$ cat config.mk
export PLATFORM = ihp-sg13g2
export DESIGN_NAME = lsi_fifo_bridge
export DESIGN_NICKNAME = d
export VERILOG_FILES = /design/src/rtl/lsi_fifo_bridge.sv
export SDC_FILE = /design/constraint.sdc
export NUM_CORES = 1
export LEC_CHECK = 0
export BUFFER_PORTS_ARGS = -buffer_cell sg13g2_buf_2
export CAP_MARGIN = 20
export CELL_PAD_IN_SITES_DETAIL_PLACEMENT = 0
export CELL_PAD_IN_SITES_GLOBAL_PLACEMENT = 1
export CORE_MARGIN = 20
export CORE_UTILIZATION = 54
export DETAILED_ROUTE_END_ITERATION = 12
export PLACE_DENSITY = 0.8
export SETUP_SLACK_MARGIN = 0.05
export SYNTH_ARGS = -nofsm -noshare
export SYNTH_HDL_FRONTEND = slang
export SYNTH_SLANG_ARGS = --single-unit
export TNS_END_PERCENT = 5
$ cat constraint.sdc
create_clock -name clk -period 1.7 [get_ports clk]
set_input_delay 0.255 -clock clk [delete_from_list [all_inputs] [get_ports clk]]
set_output_delay 0.255 -clock clk [all_outputs]
set_load 0.01 [all_outputs]
$ cat src/rtl/lsi_fifo_bridge.sv
// Bridge from ezusb_lsi register traffic to a pair of valid/ready word FIFOs plus status/control port.
// Optional LSI_FIFO_UC_EN: host-to-fabric bytes are folded ASCII lowercase -> uppercase before storage.
module lsi_fifo_bridge #(
  parameter int          DEPTH_LOG2  = 4,
  parameter logic [7:0]  DATA_ADDR   = 8'h00,
  parameter logic [7:0]  STATUS_ADDR = 8'h01
) (
  input  logic        clk,
  input  logic        reset_n,
  input  logic [7:0]  in_addr,
  input  logic [31:0] in_data,
  input  logic        in_strobe,
  input  logic [7:0]  out_addr,
  input  logic        out_strobe,
  output logic [31:0] out_data,
  output logic [31:0] rx_data,
  output logic        rx_valid,
  input  logic        rx_ready,
  input  logic [31:0] tx_data,
  input  logic        tx_valid,
  output logic        tx_ready
);

  localparam int                    DEPTH    = 1 << DEPTH_LOG2;
  localparam logic [DEPTH_LOG2:0]   LVL_FULL = DEPTH[DEPTH_LOG2:0];
  localparam logic [DEPTH_LOG2:0]   LVL_ONE  = 1;
  localparam logic [DEPTH_LOG2-1:0] PTR_ONE  = 1;

  logic [31:0]           h2f_mem [DEPTH];
  logic [31:0]           f2h_mem [DEPTH];
  logic [DEPTH_LOG2-1:0] h2f_wr, h2f_rd, f2h_wr, f2h_rd;
  logic [DEPTH_LOG2:0]   h2f_level, f2h_level;
  logic                  ovf, udf;

  logic        wr_data, wr_ctl, rd_data, rd_stat;
  logic        h2f_full, f2h_empty;
  logic        h2f_push, h2f_pop, f2h_push, f2h_pop;
  logic        flush, clr, ovf_set, udf_set;
  logic [31:0] h2f_wdata;

  function automatic logic [31:0] to_upper(input logic [31:0] w);
    logic [31:0] r;
    r = w;
    for (int i = 0; i < 4; i++) begin
      if (w[8*i +: 8] >= 8'd97 && w[8*i +: 8] <= 8'd122)
        r[8*i +: 8] = w[8*i +: 8] - 8'd32;
    end
    return r;
  endfunction

`ifdef LSI_FIFO_UC_EN
  assign h2f_wdata = to_upper(in_data);
`else
  assign h2f_wdata = in_data;
`endif

  assign wr_data   = in_strobe  && (in_addr  == DATA_ADDR);
  assign wr_ctl    = in_strobe  && (in_addr  == STATUS_ADDR);
  assign rd_data   = out_strobe && (out_addr == DATA_ADDR);
  assign rd_stat   = out_strobe && (out_addr == STATUS_ADDR);

  assign h2f_full  = (h2f_level == LVL_FULL);
  assign f2h_empty = (f2h_level == '0);

  // Handshake outputs depend only on registered levels and reset, never on the partner's strobe.
  assign rx_valid  = reset_n && (h2f_level != '0);
  assign tx_ready  = reset_n && (f2h_level != LVL_FULL);
  assign rx_data   = h2f_mem[h2f_rd];

  assign h2f_push  = wr_data && !h2f_full;
  assign h2f_pop   = rx_valid && rx_ready;
  assign f2h_push  = tx_valid && tx_ready;
  assign f2h_pop   = rd_data && !f2h_empty;

  assign flush     = wr_ctl && in_data[1];
  assign clr       = wr_ctl && in_data[0];
  assign ovf_set   = wr_data && h2f_full;
  assign udf_set   = rd_data && f2h_empty;

  // Storage is not reset; stale words are unreachable once pointers and levels are cleared.
  always_ff @(posedge clk) begin
    if (h2f_push && !flush) h2f_mem[h2f_wr] <= h2f_wdata;
    if (f2h_push && !flush) f2h_mem[f2h_wr] <= tx_data;
  end

  always_ff @(posedge clk) begin
    if (!reset_n) begin
      h2f_wr    <= '0;
      h2f_rd    <= '0;
      f2h_wr    <= '0;
      f2h_rd    <= '0;
      h2f_level <= '0;
      f2h_level <= '0;
      ovf       <= 1'b0;
      udf       <= 1'b0;
      out_data  <= '0;
    end else begin
      if (flush) begin
        h2f_wr    <= '0;
        h2f_rd    <= '0;
        f2h_wr    <= '0;
        f2h_rd    <= '0;
        h2f_level <= '0;
        f2h_level <= '0;
      end else begin
        if (h2f_push) h2f_wr <= h2f_wr + PTR_ONE;
        if (h2f_pop)  h2f_rd <= h2f_rd + PTR_ONE;
        if (f2h_push) f2h_wr <= f2h_wr + PTR_ONE;
        if (f2h_pop)  f2h_rd <= f2h_rd + PTR_ONE;
        case ({h2f_push, h2f_pop})
          2'b10:   h2f_level <= h2f_level + LVL_ONE;
          2'b01:   h2f_level <= h2f_level - LVL_ONE;
          default: h2f_level <= h2f_level;
        endcase
        case ({f2h_push, f2h_pop})
          2'b10:   f2h_level <= f2h_level + LVL_ONE;
          2'b01:   f2h_level <= f2h_level - LVL_ONE;
          default: f2h_level <= f2h_level;
        endcase
      end

      ovf <= ovf_set | (ovf & ~clr);
      udf <= udf_set | (udf & ~clr);

      // A data read in a flush cycle still returns the pre-flush head.
      if (rd_data)
        out_data <= f2h_empty ? 32'h0 : f2h_mem[f2h_rd];
      else if (rd_stat)
        out_data <= {8'(h2f_level), 8'(f2h_level), 14'h0, udf, ovf};
      else if (out_strobe)
        out_data <= 32'h0;
    end
  end

endmodule

Word level (Yosys, flattened, before mapping)
Memory sizes are Yosys's and may differ from the RTL's. A register that Yosys moved wholly into a read port is not among the register bits.
Cells that the tools add are included.
W data, S select, Z words.
{"block": "op_classes", "add_sub_neg": 8, "n_eq_ne": 8, "n_mux": 14, "n_bitwise": 6, "reduce_logical": 27}
{"cell": "$mux W32", "count": 4}
{"cell": "$pmux W5 S2", "count": 2}
{"cell": "$add A4 B1 Y4 const B", "count": 4}
{"cell": "$eq A8 B1 Y1 const B", "count": 2}
{"cell": "$logic_and A1 B1 Y1", "count": 16}
{"cell": "$logic_not A8 Y1", "count": 2}
{"cell": "$mux W4", "count": 4}
{"cell": "$add A5 B1 Y5 const B", "count": 2}
{"cell": "$sub A5 B1 Y5 const B", "count": 2}
{"cell": "$eq A5 B5 Y1 const B", "count": 1}
{"cell": "$logic_not A5 Y1", "count": 1}
{"cell": "$ne A5 B5 Y1 const B", "count": 1}
{"cell": "$reduce_bool A5 Y1", "count": 1}
{"cell": "$eq A2 B1 Y1 const B", "count": 2}
{"cell": "$eq A2 B2 Y1 const B", "count": 2}
{"cell": "$mux W1", "count": 4}
{"cell": "$reduce_bool A2 Y1", "count": 2}
{"cell": "$logic_not A1 Y1", "count": 3}
{"cell": "$reduce_bool A3 Y1", "count": 1}
{"cell": "$and A1 B1 Y1", "count": 2}
{"cell": "$not A1 Y1", "count": 2}
{"cell": "$or A1 B1 Y1", "count": 2}
{"cell": "$reduce_or A2 Y1", "count": 1}
{"block": "totals", "ff_bits": 60, "mem_bits_rw": 1024, "input_bits": 86, "out_inout_bits": 66, "word_cells": 74, "mem_count": 2}
{"memory": "f2h_mem", "depth": 16, "word_bits": 32, "rd": 1, "rd_ports_with_merged_regs": 1, "wr": 1, "line": "30", "rtl": "logic [31:0] f2h_mem [DEPTH];"}
{"memory": "h2f_mem", "depth": 16, "word_bits": 32, "rd": 1, "rd_ports_with_merged_regs": 1, "wr": 1, "line": "29", "rtl": "logic [31:0] h2f_mem [DEPTH];"}

Depth between registers and ports, before layout
Gate-level depths: netlist of run 1.
{"block": "logic_depth", "word_depth": 7, "ltp_mapped": 11, "mapped_depth_nobuf": 5}

Worst setup path after synthesis of run 1
Ideal clock, no wire load.
{"block": "synth_timing", "path_type": "input port to flip-flop", "from": "input in_addr[6]", "to": "memory h2f_mem[11][10]", "setup_time_ps": 118, "arrival_ps": 1374, "required_ps": 1582, "slack_ps": 208, "stages": 9, "path_buffers": 4, "path_cell_list": "or4_2 -> nor3_2 -> buf_8 -> nand2_2 -> buf_8 -> or4_1 -> buf_8 -> buf_16 -> mux2_1"}
{"block": "synth_via", "elab_chain_len": 7, "word_cells_on_any_way": 10, "cone_classes": "1 x eq/ne; 2 x mux; 7 x reduce/logical"}
{"element": "from (decl)", "line": "10", "rtl": "input logic [7:0] in_addr,"}
{"element": "$eq A8 B1 Y1", "line": "58", "rtl": "assign wr_ctl = in_strobe && (in_addr == STATUS_ADDR);"}
{"element": "$logic_and A1 B1 Y1", "line": "58"}
{"element": "$logic_and A1 B1 Y1", "line": "75", "rtl": "assign flush = wr_ctl && in_data[1];"}
{"element": "$logic_not A1 Y1", "line": "82", "rtl": "if (h2f_push && !flush) h2f_mem[h2f_wr] <= h2f_wdata;"}
{"element": "$logic_and A1 B1 Y1 *", "line": "82"}
{"element": "$mux W1 *", "line": "82"}
{"element": "$mux W1 (not written as such) *", "line": "82"}
{"element": "to (decl)", "line": "29"}
Mark *: on every way between the ends. The rest lies on a longest branch, timed or not.

==> results.toml, run 1 <==
[setup_path]
critPathRequiredTime_ns = 1.44
rrSetupSlack_ns = 0.16
cp-end-kind = "output pin"
crit_type = "reg -> out"
startpoint_type = "register"
worstPathArrival_ns = 1.49
reg2regPathDepth = 7
r2r_start = "h2f_level[1]"
r2r-end = "h2f_mem[2][18]"
critPathMaxStageDelay_ns = 0.24
worstPathCellList = "buf_8 -> buf_8 -> buf_4 -> mux4_1 -> mux4_1 -> buf_2"
crit_fanout = 8
slowest_stage = "mux4_1"

[route]
drt_wl_total_um = 167000
drtAntennaViolNets = 0
post-route-drc-count = 0
drt_iter0_drc = 1118
drt_first_pass_iters = 4
wl_per_cell_um = 33.9
vias = 28900
via_per_inst = 5.87

[synthesis]
syn_inst = 3270
synth.area.top_cells = "dfrbpq_1 (57%), mux2_1 (20%), mux4_1 (12%)"
ys_types = 42
ys.flop_type = "dfrbpq_1"
synth.avg_cell_area_um2 = 28.7
yosysMostFrequentCell = "dfrbpq_1"
syn_area_um2 = 93900
yosysTopAreaCellShare_pct = 57.0
seq_area_frac_synth_pct = 57.0
netlist_top_cells_count = "dfrbpq_1 (1092), mux2_1 (1054), mux4_1 (287)"
ys_seq_elements = 1092
yosys_warnings = 1
yosysTopAreaCell = "dfrbpq_1"

[cells_and_area]
area_delta_synth_final_pct = 22.9
drive_gt1_share_pct = 14.6
fin_util_pct = 67.2
stdcell_area_um2 = 115000
nets = 4997
diodes = 0

[min_path]
hp-start = "in_data[8]"
min_delay_worst_endpoint = "h2f_mem[7][8]"
hp-class = "in -> reg"
worstHoldPathCells = 2

[run]
maxCapViolCount = 0

[timing]
slew_viol_final = 0
max_freq_mhz = 573
finClkSkew_ns = 0.0138
setup_violations = 27
drv_fanout = 1
rsz0062_at_grt = "true"
min_period_over_period_pct = 103
finalWorstSetupSlack_ns = -0.0447
hold_viol = 0
worst_pin_slew_ns = 0.593
post-route-min-period_ns = 1.74
relSlewSlack_pct = 76.4

[outcome]
violations = "fanout limit, setup timing"
status = "finished, violations left"

[floorplan]
fp.dieW_um = 457
fp.dieH_um = 457
rows = 109
coreArea_um2 = 172000
start_util_pct = 54.7
io_pins = 152
nWellTaps = 0
design.die.area_um2 = 209000

[clock_tree]
clk_pin_slew_ns = 0.02
clockRootBuffer = "buf_16"
insertion_delay_ns = 0.42
clockBufferDepth = 4
cts.sinks = 1092
htree_levels = 5
tritoncts = "built"
numCtsBuffers = 186

[power_and_ir_drop]
powerDensity_nw_per_um2 = 547
p_leak_nw = 4480
vdd_ir_drop_max_mv = 10.1

[place]
routabilityCongestion = 0.494
port-buffer-count = 151
dp.final_hpwl_um = 123000
dp_slack_ns = -0.290
postPlaceCellArea_um2 = 105000

[global_route]
overflow = 0
grt_max_degree = 17
grt_antenna_before_repair = 1
grt_pass1_wl_um = 248000
track_usage_pct = 10.2
grt_pass1_vias = 31900
-- timing repair --
action / in CTS / in global routing
endpoints found under the hold margin: 85 / 0
pin swaps: 0 / 3
endpoints found under the setup margin: 34 / 163
hold buffers: 37 / 0
cloned: 0 / 0
setup buffers: 4 / 0
gates resized for setup: 78 / 23
-- state kept, by name, indices dropped and copies added, names as in the netlist, named ones only --
signal     flops
f2h_mem      512
h2f_mem      512
out_data      32
f2h_level      5
h2f_level      5
f2h_rd         4
f2h_wr         4
h2f_rd         4
h2f_wr         4
ovf            1
udf            1
-- placed cells by master (no fill, tap or decap), drive strengths merged --
cell type | Yosys | final
nor2b | 27 | 27
nand3 | 34 | 34
a22oi | 1 | 1
nor4 | 15 | 15
nand4 | 23 | 23
and3 | 3 | 3
or4 | 4 | 4
inv | 19 | 20
and2 | 6 | 6
buf | 398 | 918
nor3 | 5 | 5
tiehi | 1 | 1092
a21oi | 51 | 51
xor2 | 10 | 10
nand2 | 54 | 54
nand3b | 5 | 5
xnor2 | 9 | 9
dlygate4sd3 | 0 | 37
nand2b | 34 | 34
mux4 | 287 | 287
a21o | 4 | 4
or2 | 13 | 13
o21ai | 54 | 54
dfrbpq | 1092 | 1092
nor2 | 59 | 59
mux2 | 1057 | 1057
a221oi | 3 | 3
and4 | 2 | 2
-- worst max-delay path by stage --
stage	slack [ns]	to
3_3_place_gp	-0.28	f2h_mem[6][14]
5_1_grt	-0.20	rx_data[9]
4_1_cts	-0.16	rx_data[9]
3_5_place_dp	-0.29	f2h_mem[6][10]
2_1_floorplan	0.21	h2f_mem[11][10]
6_report	-0.04	rx_data[14]
-- area by class of cell --
type | instances | area, µm²
flip-flops and latches | 1092 | 53500
inverters | 19 | 107
clock inverters | 1 | 10.9
fillers | 7207 | 56200
repair buffers | 760 | 10900
clock buffers | 195 | 8850
multi-input cells | 1760 | 34100
tie cells | 1092 | 7930
-- stage by stage --
stage / TNS [ns] / instances / hold slack (ns) / power (mW)
2_1_floorplan: 0 / 4361 / 0.284 / 38.0
3_3_place_gp: -64.72 / 4682 / 0.273 / 38.5
3_5_place_dp: -70.21 / 4682 / 0.277 / 38.6
4_1_cts: -4.12 / 4919 / 0.000259 / 63.2
5_1_grt: -5.29 / 4919 / 0.00740 / 64.5
6_report: -0.607 / 4919 / 0.0727 / 63.2
-- logic make-up after synthesis --
kind of cell,Yosys count,synth area share (%)
flops,1092,57.0
buf+inv,417,6.76
mux,1344,32.1
simple gates,284,2.79
compound gates,113,1.14
xor+xnor,19,0.294
other cells,1,0.00773
-- critical path, delay by kind of cell (launching register included) --
family | cells | cell delay, ns
mux | 2 | 0.44
buf+inv | 4 | 0.43
flops | 1 | 0.20
-- power by group --
group | internal (mW) | switching, mW
sequential | 35.8 | 0.264
clock | 16.7 | 8.02
combinational | 1.36 | 1.10
-- routing by layer --
metal	global-route usage, %	wire, µm
Metal2	25.1	92000
Metal3	16.4	73500
Metal4	0	1220
Metal5	0	14
Power figures use the tool's default switching activity.
==> run 2, diff against run 1 <==
Settings changed: CORE_UTILIZATION 54 to 55, CTS_BUF_LIST set to sg13g2_buf_4, PLACE_DENSITY 0.8 to 0.81.
==> run 2 against run 1 <==
The run still ends with fanout limit, setup timing unresolved. Hold slack worse by 0.0035 ns. Fmax is 12% lower. Via count is 1.2% higher. Critical path type unchanged.
==> results.toml, run 2 (synthesized netlist as in run 1, its figures left out) <==
[cells_and_area]
reg_top3 = "f2h_mem: 512 flops, h2f_mem: 512 flops, out_data: 32 flops"
area_delta_synth_final_pct = 19.1
diodes = 0
nets = 5102
final_common_cell = "tiehi"
fillers = 7306
drive_gt1_share_pct = 15.6
final_cell_mix = "tiehi (1092), dfrbpq_1 (1084), mux2_1 (1054), buf_4 (319), mux4_1 (287)"

[clock_tree]
clk_pin_slew_ns = 0.05
cts.sinks = 1092
tritoncts = "built"
clockBufferDepth = 4
insertion_delay_ns = 0.66
numCtsBuffers = 240
htree_levels = 5
clockRootBuffer = "buf_4"

[timing]
fin_tns_setup_ns = -7.68
finalWorstSetupSlack_ns = -0.279
worst_pin_slew_ns = 0.604
rsz0062_at_grt = "true"
setup_violations = 34
min_period_over_period_pct = 116
hold_viol = 0
holdWs_ns = 0.0692
slew_viol_final = 0
max_freq_mhz = 505
finClkSkew_ns = 0.0332
post-route-min-period_ns = 1.98
relSlewSlack_pct = 75.9
drv_fanout = 1

[place]
dp.final_hpwl_um = 123000
routabilityCongestion = 0.483
port-buffer-count = 151

[setup_path]
crit_type = "reg -> out"
cp-end-kind = "output pin"
critPathMaxStageDelay_ns = 0.25
critPathRequiredTime_ns = 1.44
startpoint_type = "register"
worstPathCellList = "buf_16 -> buf_16 -> buf_16 -> mux4_1 -> mux4_1 -> buf_2"
crit_top_cell = "buf_16"
slowest_stage = "mux4_1"
worstPathArrival_ns = 1.72
crit_fanout = 8

[global_route]
overflow = 0
track_usage_pct = 10.3
grt_pass1_wl_um = 248000
grt_pass1_vias = 32500
grt_max_degree = 17
grt_antenna_before_repair = 1

[outcome]
violations = "fanout limit, setup timing"
status = "finished, violations left"

[power_and_ir_drop]
intPower_mw = 42.4
sw_frac_of_total_pct = 15.4
combPwrFrac_pct = 5.0
vdd_ir_drop_max_mv = 11.1
p_leak_nw = 4340
pwr-share-seq_pct = 71.5
powerDensity_nw_per_um2 = 448
power_mw = 50.1
switchingPower_mw = 7.73
p_clk_share_pct = 23.5

[min_path]
hp-class = "in -> reg"

[floorplan]
design.die.area_um2 = 205000
rows = 108
io_pins = 152
coreArea_um2 = 169000
nWellTaps = 0
start_util_pct = 55.7
fp.dieH_um = 453
fp.dieW_um = 453

[route]
drt_wl_total_um = 165000
drt_first_pass_iters = 4
wl_per_cell_um = 32.2
metal3_length_um = 73000
drtAntennaViolNets = 0
metal4_length_um = 1840
via_per_inst = 5.71
drt_iter0_drc = 1106
wl_metal2_um = 90100
post-route-drc-count = 0
vias = 29200

[run]
maxCapViolCount = 0
[run 2: cell type report]
class                   count  area, µm²  share of cell area [%]
clock buffers             241       3500                    3.13
repair buffers            811      12100                    10.8
inverters                  19        107                  0.0957
tie cells                1092       7930                    7.08
multi-input cells        1760      34100                    30.5
clock inverters           105        621                   0.555
flip-flops and latches   1092      53500                    47.8
[run 2: power by group through the flow]
stage	combinational, mW	sequential [mW]	clock (mW)
after CTS	2.47	35.8	11.8
after global routing	2.73	35.8	12.9
after global placement	2.31	36.3	0
final	2.50	35.8	11.8
after detailed placement	2.32	36.3	0
after floorplan	1.82	36.2	0
[run 2: final timing paths]
| kind | start | endpoint | slack, ns | cells after the start |
|---|---|---|---|---|
| hold / removal | out_strobe | out_data[28] | 0.07 | 6 |
| hold reg to reg | out_data[11] | out_data[11] | 0.29 | 2 |
| setup / recovery | register | rx_data[1] | -0.28 | 6 |
| setup reg to reg | f2h_level[0] | f2h_mem[13][27] | 0.09 | 8 |
[run 2: worst max-delay path: cells and delay by family (launching register included)]
kind	cells	cell delay [ns]
multiplexers	2	0.49
buffers and inverters	4	0.38
flip-flops	1	0.21
[run 2: per-stage QoR]
stage	util [%]	cells	setup slack, ns	instance area, µm²
floorplan	-	4361	0.208	102000
finish	66.4	5120	-0.279	112000
global route	66.4	5120	-0.498	112000
detailed placement	62.6	4696	-0.141	105000
global placement	62.6	4696	-0.116	105000
CTS	66.2	5119	-0.422	112000
[run 2: what timing repair did]
item	4_1_cts	5_1_grt
setup buffers	7	1
setup endpoints to repair	34	99
hold endpoints to repair	782	0
hold buffers	70	0
pin swaps	0	1
resized for setup	77	32
[run 2: metal layers]
layer,up-vias,GRT usage [%],part of all wire [%]
Metal2,13400,25.1,55
Metal3,208,16.8,44
Metal5,-,0,0.0085
Metal4,2,0.0911,1.1
Metal1,15600,-,-
